## src/rtl/mul_share_arb_if.sv

```systemverilog
// Client-side bundle for the shared-multiplier arbiter. It carries the issue
// handshake (enable, per-requester valid/operands, one-hot grant) and the
// response path (one-hot strobe, product, busy).
interface mul_share_arb_if #(
    parameter int N_REQ = 4
);
    logic                 en;
    logic [N_REQ-1:0]     req_valid;
    logic [5*N_REQ-1:0]   req_a;
    logic [5*N_REQ-1:0]   req_b;
    logic [N_REQ-1:0]     req_ready;
    logic [N_REQ-1:0]     rsp_valid;
    logic [9:0]           rsp_p;
    logic                 busy;

    // Client side: drives requests, sinks grants and responses
    modport master (
        output en,
        output req_valid,
        output req_a,
        output req_b,
        input  req_ready,
        input  rsp_valid,
        input  rsp_p,
        input  busy
    );

    // Arbiter side
    modport slave (
        input  en,
        input  req_valid,
        input  req_a,
        input  req_b,
        output req_ready,
        output rsp_valid,
        output rsp_p,
        output busy
    );
endinterface

```

## src/rtl/mul_share_arb.sv

```systemverilog
// Round-robin scheduler sharing one 5x5 unsigned multiplier core among N_REQ
// requesters. One operand pair is accepted per cycle and registered into the
// core; a tag shift register of depth MUL_LAT+1 remembers who issued each op
// so the product can be returned as a one-cycle, one-hot response pulse.
// The core has no backpressure, so responses cannot be stalled either.
module mul_share_arb #(
    parameter int N_REQ   = 4,
    parameter int MUL_LAT = 3
) (
    input  logic        clk,
    input  logic        rst_n,
    mul_share_arb_if.slave bus,
    output logic [4:0]  mul_a,
    output logic [4:0]  mul_b,
    input  logic [9:0]  mul_p
);

    localparam int IDW   = (N_REQ > 1) ? $clog2(N_REQ) : 1;
    localparam int DEPTH = MUL_LAT + 1;
    localparam logic [N_REQ-1:0] ONE_HOT0 = {{(N_REQ-1){1'b0}}, 1'b1};

    // Registered state
    logic [IDW-1:0]   ptr_q,       ptr_d;
    logic [4:0]       mul_a_q,     mul_a_d;
    logic [4:0]       mul_b_q,     mul_b_d;
    logic [DEPTH-1:0] tag_vld_q,   tag_vld_d;
    logic [IDW-1:0]   tag_id_q [DEPTH];
    logic [IDW-1:0]   tag_id_d [DEPTH];
    logic [N_REQ-1:0] rsp_valid_q, rsp_valid_d;
    logic [9:0]       rsp_p_q,     rsp_p_d;

    // Arbitration / datapath combinational signals
    logic             found_s;
    logic [IDW-1:0]   gnt_idx_s;
    logic [IDW:0]     cand_s;
    logic [N_REQ-1:0] ready_s;
    logic             accept_s;
    logic [4:0]       sel_a_s;
    logic [4:0]       sel_b_s;

    // Round-robin search: first valid requester at or after ptr, wrapping
    always_comb begin
        found_s   = 1'b0;
        gnt_idx_s = '0;
        cand_s    = '0;
        for (int j = 0; j < N_REQ; j++) begin
            cand_s = {1'b0, ptr_q} + (IDW+1)'(j);
            if (cand_s >= (IDW+1)'(N_REQ)) begin
                cand_s = cand_s - (IDW+1)'(N_REQ);
            end else begin
                cand_s = cand_s;
            end
            if (!found_s && bus.req_valid[cand_s[IDW-1:0]]) begin
                found_s   = 1'b1;
                gnt_idx_s = cand_s[IDW-1:0];
            end else begin
                found_s   = found_s;
            end
        end
    end

    // One-hot grant; suppressed while disabled or held in reset
    always_comb begin
        ready_s = '0;
        if (rst_n && bus.en && found_s) begin
            ready_s = ONE_HOT0 << gnt_idx_s;
        end else begin
            ready_s = '0;
        end
    end

    assign accept_s      = |(bus.req_valid & ready_s);
    assign bus.req_ready = ready_s;

    // Operand mux selecting the granted requester's packed operands
    always_comb begin
        sel_a_s = '0;
        sel_b_s = '0;
        for (int i = 0; i < N_REQ; i++) begin
            if (gnt_idx_s == IDW'(i)) begin
                sel_a_s = bus.req_a[5*i +: 5];
                sel_b_s = bus.req_b[5*i +: 5];
            end else begin
                sel_a_s = sel_a_s;
                sel_b_s = sel_b_s;
            end
        end
    end

    // Next-state: pointer advance, operand load, tag shift and response capture
    always_comb begin
        ptr_d       = ptr_q;
        mul_a_d     = mul_a_q;
        mul_b_d     = mul_b_q;
        tag_vld_d   = '0;
        rsp_valid_d = '0;
        rsp_p_d     = rsp_p_q;
        for (int i = 0; i < DEPTH; i++) begin
            tag_id_d[i] = '0;
        end

        if (accept_s) begin
            if (gnt_idx_s == IDW'(N_REQ-1)) begin
                ptr_d = '0;
            end else begin
                ptr_d = gnt_idx_s + IDW'(1);
            end
            mul_a_d = sel_a_s;
            mul_b_d = sel_b_s;
        end else begin
            ptr_d   = ptr_q;
            mul_a_d = mul_a_q;
            mul_b_d = mul_b_q;
        end

        // Stage 0 records the issuer; later stages follow the core latency
        tag_vld_d[0] = accept_s;
        tag_id_d[0]  = gnt_idx_s;
        for (int i = 1; i < DEPTH; i++) begin
            tag_vld_d[i] = tag_vld_q[i-1];
            tag_id_d[i]  = tag_id_q[i-1];
        end

        // The core product is valid exactly when the op reaches the last stage
        if (tag_vld_q[DEPTH-1]) begin
            rsp_valid_d = ONE_HOT0 << tag_id_q[DEPTH-1];
            rsp_p_d     = mul_p;
        end else begin
            rsp_valid_d = '0;
            rsp_p_d     = rsp_p_q;
        end
    end

    // State registers; reset discards every in-flight operation
    always_ff @(posedge clk or negedge rst_n) begin
        if (!rst_n) begin
            ptr_q       <= '0;
            mul_a_q     <= 5'd0;
            mul_b_q     <= 5'd0;
            tag_vld_q   <= '0;
            rsp_valid_q <= '0;
            rsp_p_q     <= 10'd0;
            for (int i = 0; i < DEPTH; i++) begin
                tag_id_q[i] <= '0;
            end
        end else begin
            ptr_q       <= ptr_d;
            mul_a_q     <= mul_a_d;
            mul_b_q     <= mul_b_d;
            tag_vld_q   <= tag_vld_d;
            rsp_valid_q <= rsp_valid_d;
            rsp_p_q     <= rsp_p_d;
            for (int i = 0; i < DEPTH; i++) begin
                tag_id_q[i] <= tag_id_d[i];
            end
        end
    end

    assign mul_a         = mul_a_q;
    assign mul_b         = mul_b_q;
    assign bus.rsp_valid = rsp_valid_q;
    assign bus.rsp_p     = rsp_p_q;
    assign bus.busy      = |tag_vld_q;

endmodule

```

## src/flat_wrapper.sv

```systemverilog
// flat-port wrapper written by rule: the top's interface ports become plain ports
module mul_share_arb_flat 
#(
    parameter int N_REQ   = 4,
    parameter int MUL_LAT = 3
)
  (clk, rst_n, mul_a, mul_b, mul_p, bus_en, bus_req_valid, bus_req_a, bus_req_b, bus_req_ready, bus_rsp_valid, bus_rsp_p, bus_busy);
  mul_share_arb_if #(.N_REQ(N_REQ)) bus_i ();
  input  logic clk;
  input  logic rst_n;
  output logic [4:0] mul_a;
  output logic [4:0] mul_b;
  input  logic [9:0] mul_p;
  input wire logic [$bits(bus_i.en)-1:0] bus_en;
  input wire logic [$bits(bus_i.req_valid)-1:0] bus_req_valid;
  input wire logic [$bits(bus_i.req_a)-1:0] bus_req_a;
  input wire logic [$bits(bus_i.req_b)-1:0] bus_req_b;
  output wire logic [$bits(bus_i.req_ready)-1:0] bus_req_ready;
  output wire logic [$bits(bus_i.rsp_valid)-1:0] bus_rsp_valid;
  output wire logic [$bits(bus_i.rsp_p)-1:0] bus_rsp_p;
  output wire logic [$bits(bus_i.busy)-1:0] bus_busy;
  assign bus_i.en = bus_en;
  assign bus_i.req_valid = bus_req_valid;
  assign bus_i.req_a = bus_req_a;
  assign bus_i.req_b = bus_req_b;
  assign bus_req_ready = bus_i.req_ready;
  assign bus_rsp_valid = bus_i.rsp_valid;
  assign bus_rsp_p = bus_i.rsp_p;
  assign bus_busy = bus_i.busy;
  mul_share_arb #(.N_REQ(N_REQ), .MUL_LAT(MUL_LAT)) u_core (.clk(clk), .rst_n(rst_n), .bus(bus_i), .mul_a(mul_a), .mul_b(mul_b), .mul_p(mul_p));
endmodule
```

## config.mk

```make
export PLATFORM = asap7
export DESIGN_NAME = mul_share_arb_flat
export DESIGN_NICKNAME = d
export VERILOG_FILES = /design/src/rtl/mul_share_arb_if.sv /design/src/rtl/mul_share_arb.sv /design/src/flat_wrapper.sv
export SDC_FILE = /design/constraint.sdc
export NUM_CORES = 1
export LEC_CHECK = 0
export BUFFER_PORTS_ARGS = -buffer_cell BUFx4_ASAP7_75t_R
export CORE_MARGIN = 0.5
export CORE_UTILIZATION = 54
export CORNER = TC
export DETAILED_ROUTE_END_ITERATION = 10
export MAX_ROUTING_LAYER = M5
export PLACE_DENSITY = 0.95
export SLEW_MARGIN = 20
export SYNTH_ARGS = -nofsm -noshare
export SYNTH_HDL_FRONTEND = slang
export SYNTH_SLANG_ARGS = --single-unit
```

## constraint.sdc

```tcl
# times in ps, capacitances in fF
create_clock -name clk -period 380 [get_ports clk]
set_input_delay 19 -clock clk [delete_from_list [all_inputs] [get_ports clk]]
set_output_delay 19 -clock clk [all_outputs]
set_load 5 [all_outputs]
```

==> results of run 1 <==
registers in the layout, summed over array words and instances, names as in the netlist:
register and count:
u_core.mul_a 5, u_core.mul_b 5, u_core.bus.rsp_p 10, u_core.tag_id_d 6, u_core.tag_vld_q 4, u_core.ptr_q 2
u_core.bus.rsp_valid 4, u_core.tag_id_q 2
how the worst max path moves through the flow:
stage,to,slack [ps]
2_1_floorplan,bus_req_ready[3],128
3_3_place_gp,bus_req_ready[0],72
3_5_place_dp,bus_req_ready[0],67
4_1_cts,bus_req_ready[0],2
5_1_grt,bus_req_ready[0],13
6_report,bus_req_ready[0],28
what timing repair did:
item	4_1_cts	5_1_grt
resized for setup	0	1
endpoints found under the setup margin	0	1
hold buffers	13	2
endpoints found under the hold margin	49	2
synthesized netlist by cell type:
library cell  count  share of area, %
BUFx2            11               2.8
OR3x1             1              0.31
AND4x1            1              0.36
INVx2             3              0.62
XNOR2x2           1              0.56
NOR2x2            1              0.51
AO221x2           4               2.3
BUFx3             1              0.31
OA211x2          21               8.6
BUFx6f            2               1.0
TIEHIx1           1              0.15
AO221x1           8               4.1
DFFASRHQNx1      38                51
OAI21x1           1              0.41
INVx1            41               6.3
OR4x1             1              0.36
OA21x2            1              0.36
NOR2x1           10               3.1
OR2x2             1              0.31
AND3x1            6               1.8
AOI21x1           1              0.41
NAND2x1           1              0.31
AOI22x1           1              0.51
AND2x2           13               4.0
AO21x1           32               9.8
stage by stage:
stage / hold slack [ps] / area, sq um / utilization [%] / setup slack, ps
finish: 4.63 / 41.3 / 81.9 / 28.0
global route: 0.561 / 41.3 / 81.9 / 13.4
CTS: 0.855 / 41.1 / 81.6 / 1.68
detailed placement: 39.8 / 39.3 / 78.0 / 66.8
global placement: 40.1 / 39.3 / 78.0 / 71.9
floorplan: -2.16 / 30.1 / - / 128
per-layer routing:
metal	wire length, um	vias up	part of all wire [%]
M1	-	900	-
M2	185	1223	33
M3	283	200	51
M4	66	26	12
M5	22	0	3.9
M6	0	0	0
M7	0	-	0
power by group:
part	internal [mW]	total, mW	switching, mW
combinational	0.116	0.228	0.112
clock	0.0344	0.0728	0.0383
sequential	0.148	0.170	0.0219
cells by family (layout without fill, tap and decap cells):
family | count (synthesis) | count (layout) | share of synthesized area, %
AO/OA/AOI/OAI | 69 | 69 | 26.5
buffers and inverters | 58 | 155 | 11.1
flip-flops | 38 | 38 | 50.6
AND/OR/NAND/NOR | 35 | 35 | 11.1
other | 1 | 38 | 0.154
XOR/XNOR | 1 | 1 | 0.564
layout make-up:
class / count / area share [%]
Tap cell: 52 / 3.67
Tie cell: 38 / 4.03
Timing Repair Buffer: 103 / 24.3
Clock inverter: 1 / 0.212
Multi-Input combinational cell: 105 / 26.3
Clock buffer: 7 / 1.80
Sequential cell: 38 / 34.9
Inverter: 44 / 4.77
worst max-delay path, delay by kind of cell, from the launching register on:
kind                   cells  cell delay, ps
AOI/OAI and AO/OA          2              75
buffers and inverters      2              71
DFF                        1              81
and+or+nand+nor            2              50
==> flow_metrics.tcl, run 1 <==
set metrics [dict create \
    dr.first_iter.drc_count 66 \
    clock.fmax_mhz 2840 \
    die_area_sq_um 68.2 \
    min_period_ps 352 \
    grt_use_m3_pct 21.4 \
    path_cells "NAND2x1 -> AO21x2 -> OAI21x1 -> BUFx3 -> AND2x2 -> BUFx4" \
    io_buffers 85 \
    yosys_warnings 1 \
    finalHoldViolations 0 \
    gr-total-overflow 0 \
    fin_crit_sh_pct 92.6 \
    timing.rr.start "u_core.ptr_q[0]" \
    multiInputGateArea_sq_um 10.9 \
    min_path_type "in2reg" \
    diodes 0 \
    wl_per_cell_um 1.44 \
    nFillCells 224 \
    track_usage_pct 13.8 \
    rrSetupSlack_ps 93 \
    worst_slew_pin_slew_ps 164 \
    core_sq_um 50.4 \
    final_cells 388 \
    final_common_cell "BUFx4" \
    layout_common_cells "BUFx4 (85), INVx1 (41), DFFASRHQNx1 (38), TIEHIx1 (38), AO21x1 (31)" \
    cts_setup_buffers 0 \
    wirelength_um 557 \
    grt_pass1_vias 2249 \
    synth_cell_types 25 \
    use_m4_pct 3.33 \
    outcome "complete, no violations" \
    worst-r2r-cell-count 6 \
    busiest_layer "M2" \
    power_leakage_nw 29.8 \
    synthesis.area_sq_um 28.4 \
    grt_max_degree 39 \
    min_to "u_core.bus.rsp_p[6]" \
    cts_tree "built" \
    io_pins 86 \
    post-route-drc-count 0 \
    die_w_um 8.26 \
    grt_pass1_wl_um 926 \
    ys_ff_latch 38 \
    path_class "reg2out" \
    drv_cap 0 \
    rsz0062_at_grt "false" \
    worstPathRequired_ps 361 \
    initial_core_util_pct 56.4 \
    syn_area_per_cell_sq_um 0.141 \
    synthesis.instances 202 \
    crit_path_end_kind "primary output" \
    root_buffer "BUFx2" \
    clock_latency_ps 52 \
    cp-start-kind "flip-flop" \
    p_per_area_nw_per_um2 11400 \
    cts-htree-levels 2 \
    holdPathStages 3 \
    gp_congestion 0.570 \
    critical-path-max-stage-delay_ps 81 \
    r2r_end "u_core.mul_a[4]" \
    layout-drive-gt1-share_pct 46.7 \
    critical-path-slowest-cell "DFFASRHQNx1" \
    dr.pass1.iters 3 \
    ff_latch_area_sq_um 14.4 \
    cts.sinks 38 \
    path_clk_slew_ps 34 \
    crit_path_start "u_core.ptr_q[0]" \
    die_h_um 8.26 \
    fin_tns_setup_ps 0 \
    relSlewSlack_pct 48.6 \
    worstPathMaxFanout 21 \
    finalMaxSlewViolations 0 \
    vias 2349 \
    power.total_mw 0.470 \
    final_nets 392 \
    setup_viol 0 \
    m2_usage_pct 23.4 \
    hp-start "mul_p[6]" \
    arrival_ps 333 \
    cts_buffers 5 \
    cts_buffer_depth 2 \
    place_hpwl_um 426 \
    seq_area_frac_synth_pct 50.6 \
    ir_worst_vdd_mv 2.72 \
    drt.antenna.violating_nets 0 \
    skew_ps 4.72 \
    via_per_inst 6.05 \
    area_growth_pct 45.1 \
    place_inst 365 \
    rows 26 \
]
No activity file was read; power rests on OpenSTA's default activity.
==> run 2: changes to the inputs <==
Settings changed: BUFFER_PORTS_ARGS -buffer_cell BUFx4_ASAP7_75t_R to default, CORE_UTILIZATION 54 to 60, CTS_CLUSTER_SIZE from default to 10, DONT_BUFFER_PORTS from default to 1, PLACE_DENSITY 0.95 to 0.87.
==> run 2 against run 1 <==
Power is 9.5% lower. Worst hold slack worse by 0.69 ps. Combinational power is 12% lower. Wire length is 7.2% lower. Fmax is 2.5% lower. Clock-buffer cell count is 1 lower. Sequential power hardly changed. Die area is 8.8% lower. Clock power is 22% lower. Critical endpoint is now bus_req_ready[3]. Largest cell class unchanged.
==> flow_metrics.tcl, run 2 (synthesis results as in run 1) <==
set metrics [dict create \
    cts_buffers 5 \
    die_w_um 7.89 \
    cts_tree "built" \
    critical-path-max-stage-delay_ps 85 \
    min_period_ps 361 \
    skew_ps 4.59 \
    fin_tns_setup_ps 0 \
    arrival_ps 342 \
    power_leakage_nw 21.2 \
    finalHoldViolations 0 \
    post-route-drc-count 0 \
    dr.first_iter.drc_count 48 \
    wl_per_cell_um 1.53 \
    crit_path_end_kind "primary output" \
    area_growth_pct 23.5 \
    finalMaxSlewViolations 0 \
    outcome "complete, no violations" \
    drv_cap 0 \
    path_clk_slew_ps 32 \
    layout_common_cells "BUFx2 (61), INVx1 (41), DFFASRHQNx1 (38), TIEHIx1 (38), AO21x1 (32)" \
    gr-total-overflow 0 \
    gp_congestion 0.606 \
    worst_slew_pin_slew_ps 158 \
    wirelength_um 517 \
    grt_pass1_vias 2000 \
    cts-htree-levels 2 \
    place_hpwl_um 352 \
    vias 2097 \
    cts.sinks 38 \
    worst-r2r-cell-count 5 \
    grt_pass1_wl_um 837 \
    rows 25 \
    final_common_cell "BUFx2" \
    largest_reg_flops 10 \
    dr.pass1.iters 2 \
    track_usage_pct 14.4 \
    drt.antenna.violating_nets 0 \
    io_pins 86 \
    clock_latency_ps 51 \
    fin_crit_sh_pct 95.0 \
    worstPathRequired_ps 361 \
    worstPathMaxFanout 24 \
    die_h_um 7.89 \
    final_nets 347 \
    via_per_inst 6.19 \
    core_sq_um 45.9 \
    root_buffer "BUFx2" \
    p_per_area_nw_per_um2 12100 \
    min_path_type "in2reg" \
    die_area_sq_um 62.2 \
    diodes 0 \
    layout-drive-gt1-share_pct 37.7 \
    rsz0062_at_grt "false" \
    ir_worst_vdd_mv 2.31 \
    holdPathStages 1 \
    initial_core_util_pct 61.9 \
    grt_max_degree 39 \
    path_class "reg2out" \
    setup_viol 0 \
    clock.fmax_mhz 2770 \
    power.total_mw 0.426 \
    critical-path-slowest-cell "OAI21x1" \
    io_buffers 0 \
    cp-start-kind "flip-flop" \
    relSlewSlack_pct 50.5 \
    path_cells "OA211x2 -> OAI21x1 -> INVx1 -> AND3x1" \
    cts_setup_buffers 0 \
    cts_buffer_depth 2 \
]
==> run 2: cell count changes in the layout (fill, tap and decap cells not counted) <==
cell    delta
AO21x2     -1
BUFx3      -1
INVx4      -1
BUFx2     +41
AO21x1     +1
BUFx10     -1
BUFx4     -85
==> run 2: power breakdown <==
group / internal [mW] / switching [mW]
sequential: 0.148 / 0.0213
combinational: 0.0888 / 0.111
clock: 0.0223 / 0.0343
==> run 2: timing repair <==
action,CTS,global route
setup endpoints to repair,0,2
hold buffers,56,0
hold endpoints to repair,59,0
resized for setup,0,0
==> run 2: worst paths after layout <==
check	start	endpoint	slack, ps
max	u_core.ptr_q[1]	bus_req_ready[3]	19
min in group asynchronous	rst_n	u_core.tag_id_d[3]	9
min	rst_n	u_core.tag_vld_q[0]	4
min reg2reg	u_core.tag_id_d[0]	u_core.tag_id_q[0]	44
max reg2reg	u_core.ptr_q[1]	u_core.mul_a[3]	57
max in group asynchronous	rst_n	u_core.mul_a[3]	339
==> run 2: area by class of cell <==
type                            count  area (sq um)
Inverter                           44          1.97
Clock buffer                        6         0.539
Tie cell                           38          1.66
Sequential cell                    38          14.4
Timing Repair Buffer               58          4.26
Fill cell                         213          10.8
Tap cell                           50          1.46
Multi-Input combinational cell    105          10.8
==> run 2: stage by stage <==
stage	std cells	utilization [%]	hold slack [ps]	area, sq um	worst slack [ps]
after floorplan	239	-	-2.16	30.1	128
after global placement	277	66.4	-1.77	30.5	81.2
after detailed placement	277	66.4	-1.79	30.5	77.0
after CTS	339	76.5	0.593	35.1	14.3
after global routing	339	76.5	1.74	35.1	3.18
final	339	76.5	3.95	35.1	19.0
==> run 2: worst max-delay path, delay by kind of cell (launching register included) <==
kind / cells / cell delay, ps
AO/OA/AOI/OAI: 2 / 145
flip-flops: 1 / 69
AND/OR/NAND/NOR: 1 / 40
buffers and inverters: 1 / 34
==> run 2: routing by layer <==
layer	wire length [um]	global-route usage, %	up-vias
M1	-	-	808
M6	0	-	0
M3	253	22.3	161
M2	175	24.1	1093
M7	0	-	-
M5	28	4.12	0
M4	61	3.71	35
==> run 3: changes to the inputs <==
Settings changed: CORE_UTILIZATION 60 to 56, CTS_CLUSTER_SIZE 10 to default, PLACE_DENSITY 0.87 to 0.86.
Clock period 380 ps to 310 ps, I/O delays scaled along.
==> run 3 against run 2 <==
Clock power rose by 23%. Sequential share of layout area fell by 0.91 points. Global-route usage fell by 0.49 points. Clock skew barely moved. Design area rose by 2.3%. Power rose by 25%. Critical path depth rose by 2. Non-clock buffer count rose by 8. Critical path type unchanged. First-iteration DRC count fell by 23%. Wire length rose by 8.5%. Via count rose by 4.0%.
==> flow_metrics.tcl, run 3 (synthesis results as in run 1) <==
set metrics [dict create \
    preCtsSetupSlack_ps 57.8 \
    vias 2181 \
    dr.first_iter.drc_count 37 \
    min_path_type "in2reg" \
    dr.pass1.iters 4 \
    place_inst 283 \
    placed_area_sq_um 30.9 \
    worstPathRequired_ps 295 \
    post_cts_resized 0 \
    grt_pass1_vias 2194 \
    setup_ws_ps 11.4 \
    fin_hold_ws_ps 5.59 \
    die_area_sq_um 66.0 \
    arrival_ps 283 \
    io_pins 86 \
    path_class "reg2out" \
    ff_latch_area_sq_um 14.4 \
    grt_pass1_wl_um 914 \
    relSlewSlack_pct 49.9 \
    finalMaxSlewViolations 0 \
    gr-total-overflow 0 \
    setup_viol 0 \
    cts-htree-levels 2 \
    layout_common_cells "BUFx2 (64), INVx1 (41), DFFASRHQNx1 (38), TIEHIx1 (38), AO21x1 (32)" \
    gp_congestion 0.611 \
    fin_crit_sh_pct 96.3 \
    skew_ps 4.60 \
    largest_reg_flops 10 \
    clock.fmax_mhz 3350 \
    crit_path_end_kind "primary output" \
    area_growth_pct 26.3 \
    diodes 0 \
    wl_per_cell_um 1.60 \
    rows 26 \
    track_usage_pct 13.9 \
    layout-drive-gt1-share_pct 39.3 \
    final_area_sq_um 35.9 \
    finalHoldViolations 0 \
    rrSetupSlack_ps 24 \
    outcome "complete, no violations" \
    drt.antenna.violating_nets 0 \
    power_leakage_nw 22.1 \
    clock_latency_ps 51 \
    multiInputGateArea_sq_um 10.9 \
    ir_worst_vdd_mv 3.23 \
    drv_cap 0 \
    cts_tree "built" \
    nFillCells 235 \
    die_w_um 8.13 \
    cts.sinks 38 \
    min_period_ps 299 \
    core_sq_um 49.7 \
    initial_core_util_pct 57.3 \
    path_clk_slew_ps 32 \
    io_buffers 0 \
    die_h_um 8.13 \
    place_hpwl_um 367 \
    worstPathMaxFanout 5 \
    fin_tns_setup_ps 0 \
    grt_max_degree 40 \
    final_cells 350 \
    cp-start-kind "flip-flop" \
    cts_buffer_depth 2 \
    wirelength_um 561 \
    rsz0062_at_grt "false" \
    p_per_area_nw_per_um2 14800 \
    final_nets 356 \
    worst_slew_pin_slew_ps 160 \
    post-route-drc-count 0 \
    final_common_cell "BUFx2" \
    power.total_mw 0.530 \
    post-route-util_pct 72.4 \
    cts_buffers 5 \
    root_buffer "BUFx2" \
    via_per_inst 6.23 \
]
[run 3: per-layer routing]
metal / wire, um / vias to the layer above / global-route usage (%)
M1: - / 827 / -
M2: 176 / 1150 / 22.4
M3: 290 / 173 / 22.9
M4: 70 / 31 / 3.01
M5: 23 / 0 / 3.81
M6: 0 / 0 / -
M7: 0 / - / -
[run 3: area by class of cell]
| cell class | instances | share of cell area [%] |
|---|---|---|
| flip-flops and latches | 38 | 40.1 |
| clock buffers | 6 | 1.50 |
| multi-input cells | 106 | 30.4 |
| inverters | 44 | 5.48 |
| tie cells | 38 | 4.62 |
| repair buffers | 66 | 13.7 |
| well taps | 52 | 4.22 |
[run 3: worst max-delay path, stage by stage (launching register included)]
cell	delay [ps]
DFFASRHQNx1	82
NAND2x1	19
AO21x1	27
OAI21x1	20
BUFx2	24
INVx1	12
AND3x1	46
[run 3: path summary, 6_finish.rpt]
| check | from | to | cells after the start |
|---|---|---|---|
| worst max-delay path | u_core.ptr_q[0] | bus_req_ready[3] | 6 |
| worst min-delay path | bus_req_b[2] | u_core.mul_b[2] | 3 |
| worst max register to register | u_core.ptr_q[1] | u_core.mul_a[3] | 6 |
| worst min register to register | u_core.tag_id_d[4] | u_core.tag_id_d[2] | 1 |
| max in group asynchronous | rst_n | u_core.bus.rsp_p[1] | 2 |
| min in group asynchronous | rst_n | u_core.tag_vld_q[2] | 2 |
[run 3: power breakdown]
part / switching [mW] / total, mW / leakage (nW) / internal, mW
Combinational: 0.140 / 0.253 / 15.1 / 0.113
Sequential: 0.0263 / 0.208 / 6.40 / 0.181
Clock: 0.0421 / 0.0695 / 0.580 / 0.0274
[run 3: what timing repair did]
item,4_1_cts,5_1_grt
hold buffers,59,0
endpoints found under the setup margin,0,2
hold endpoints to repair,63,0
setup buffers,0,1
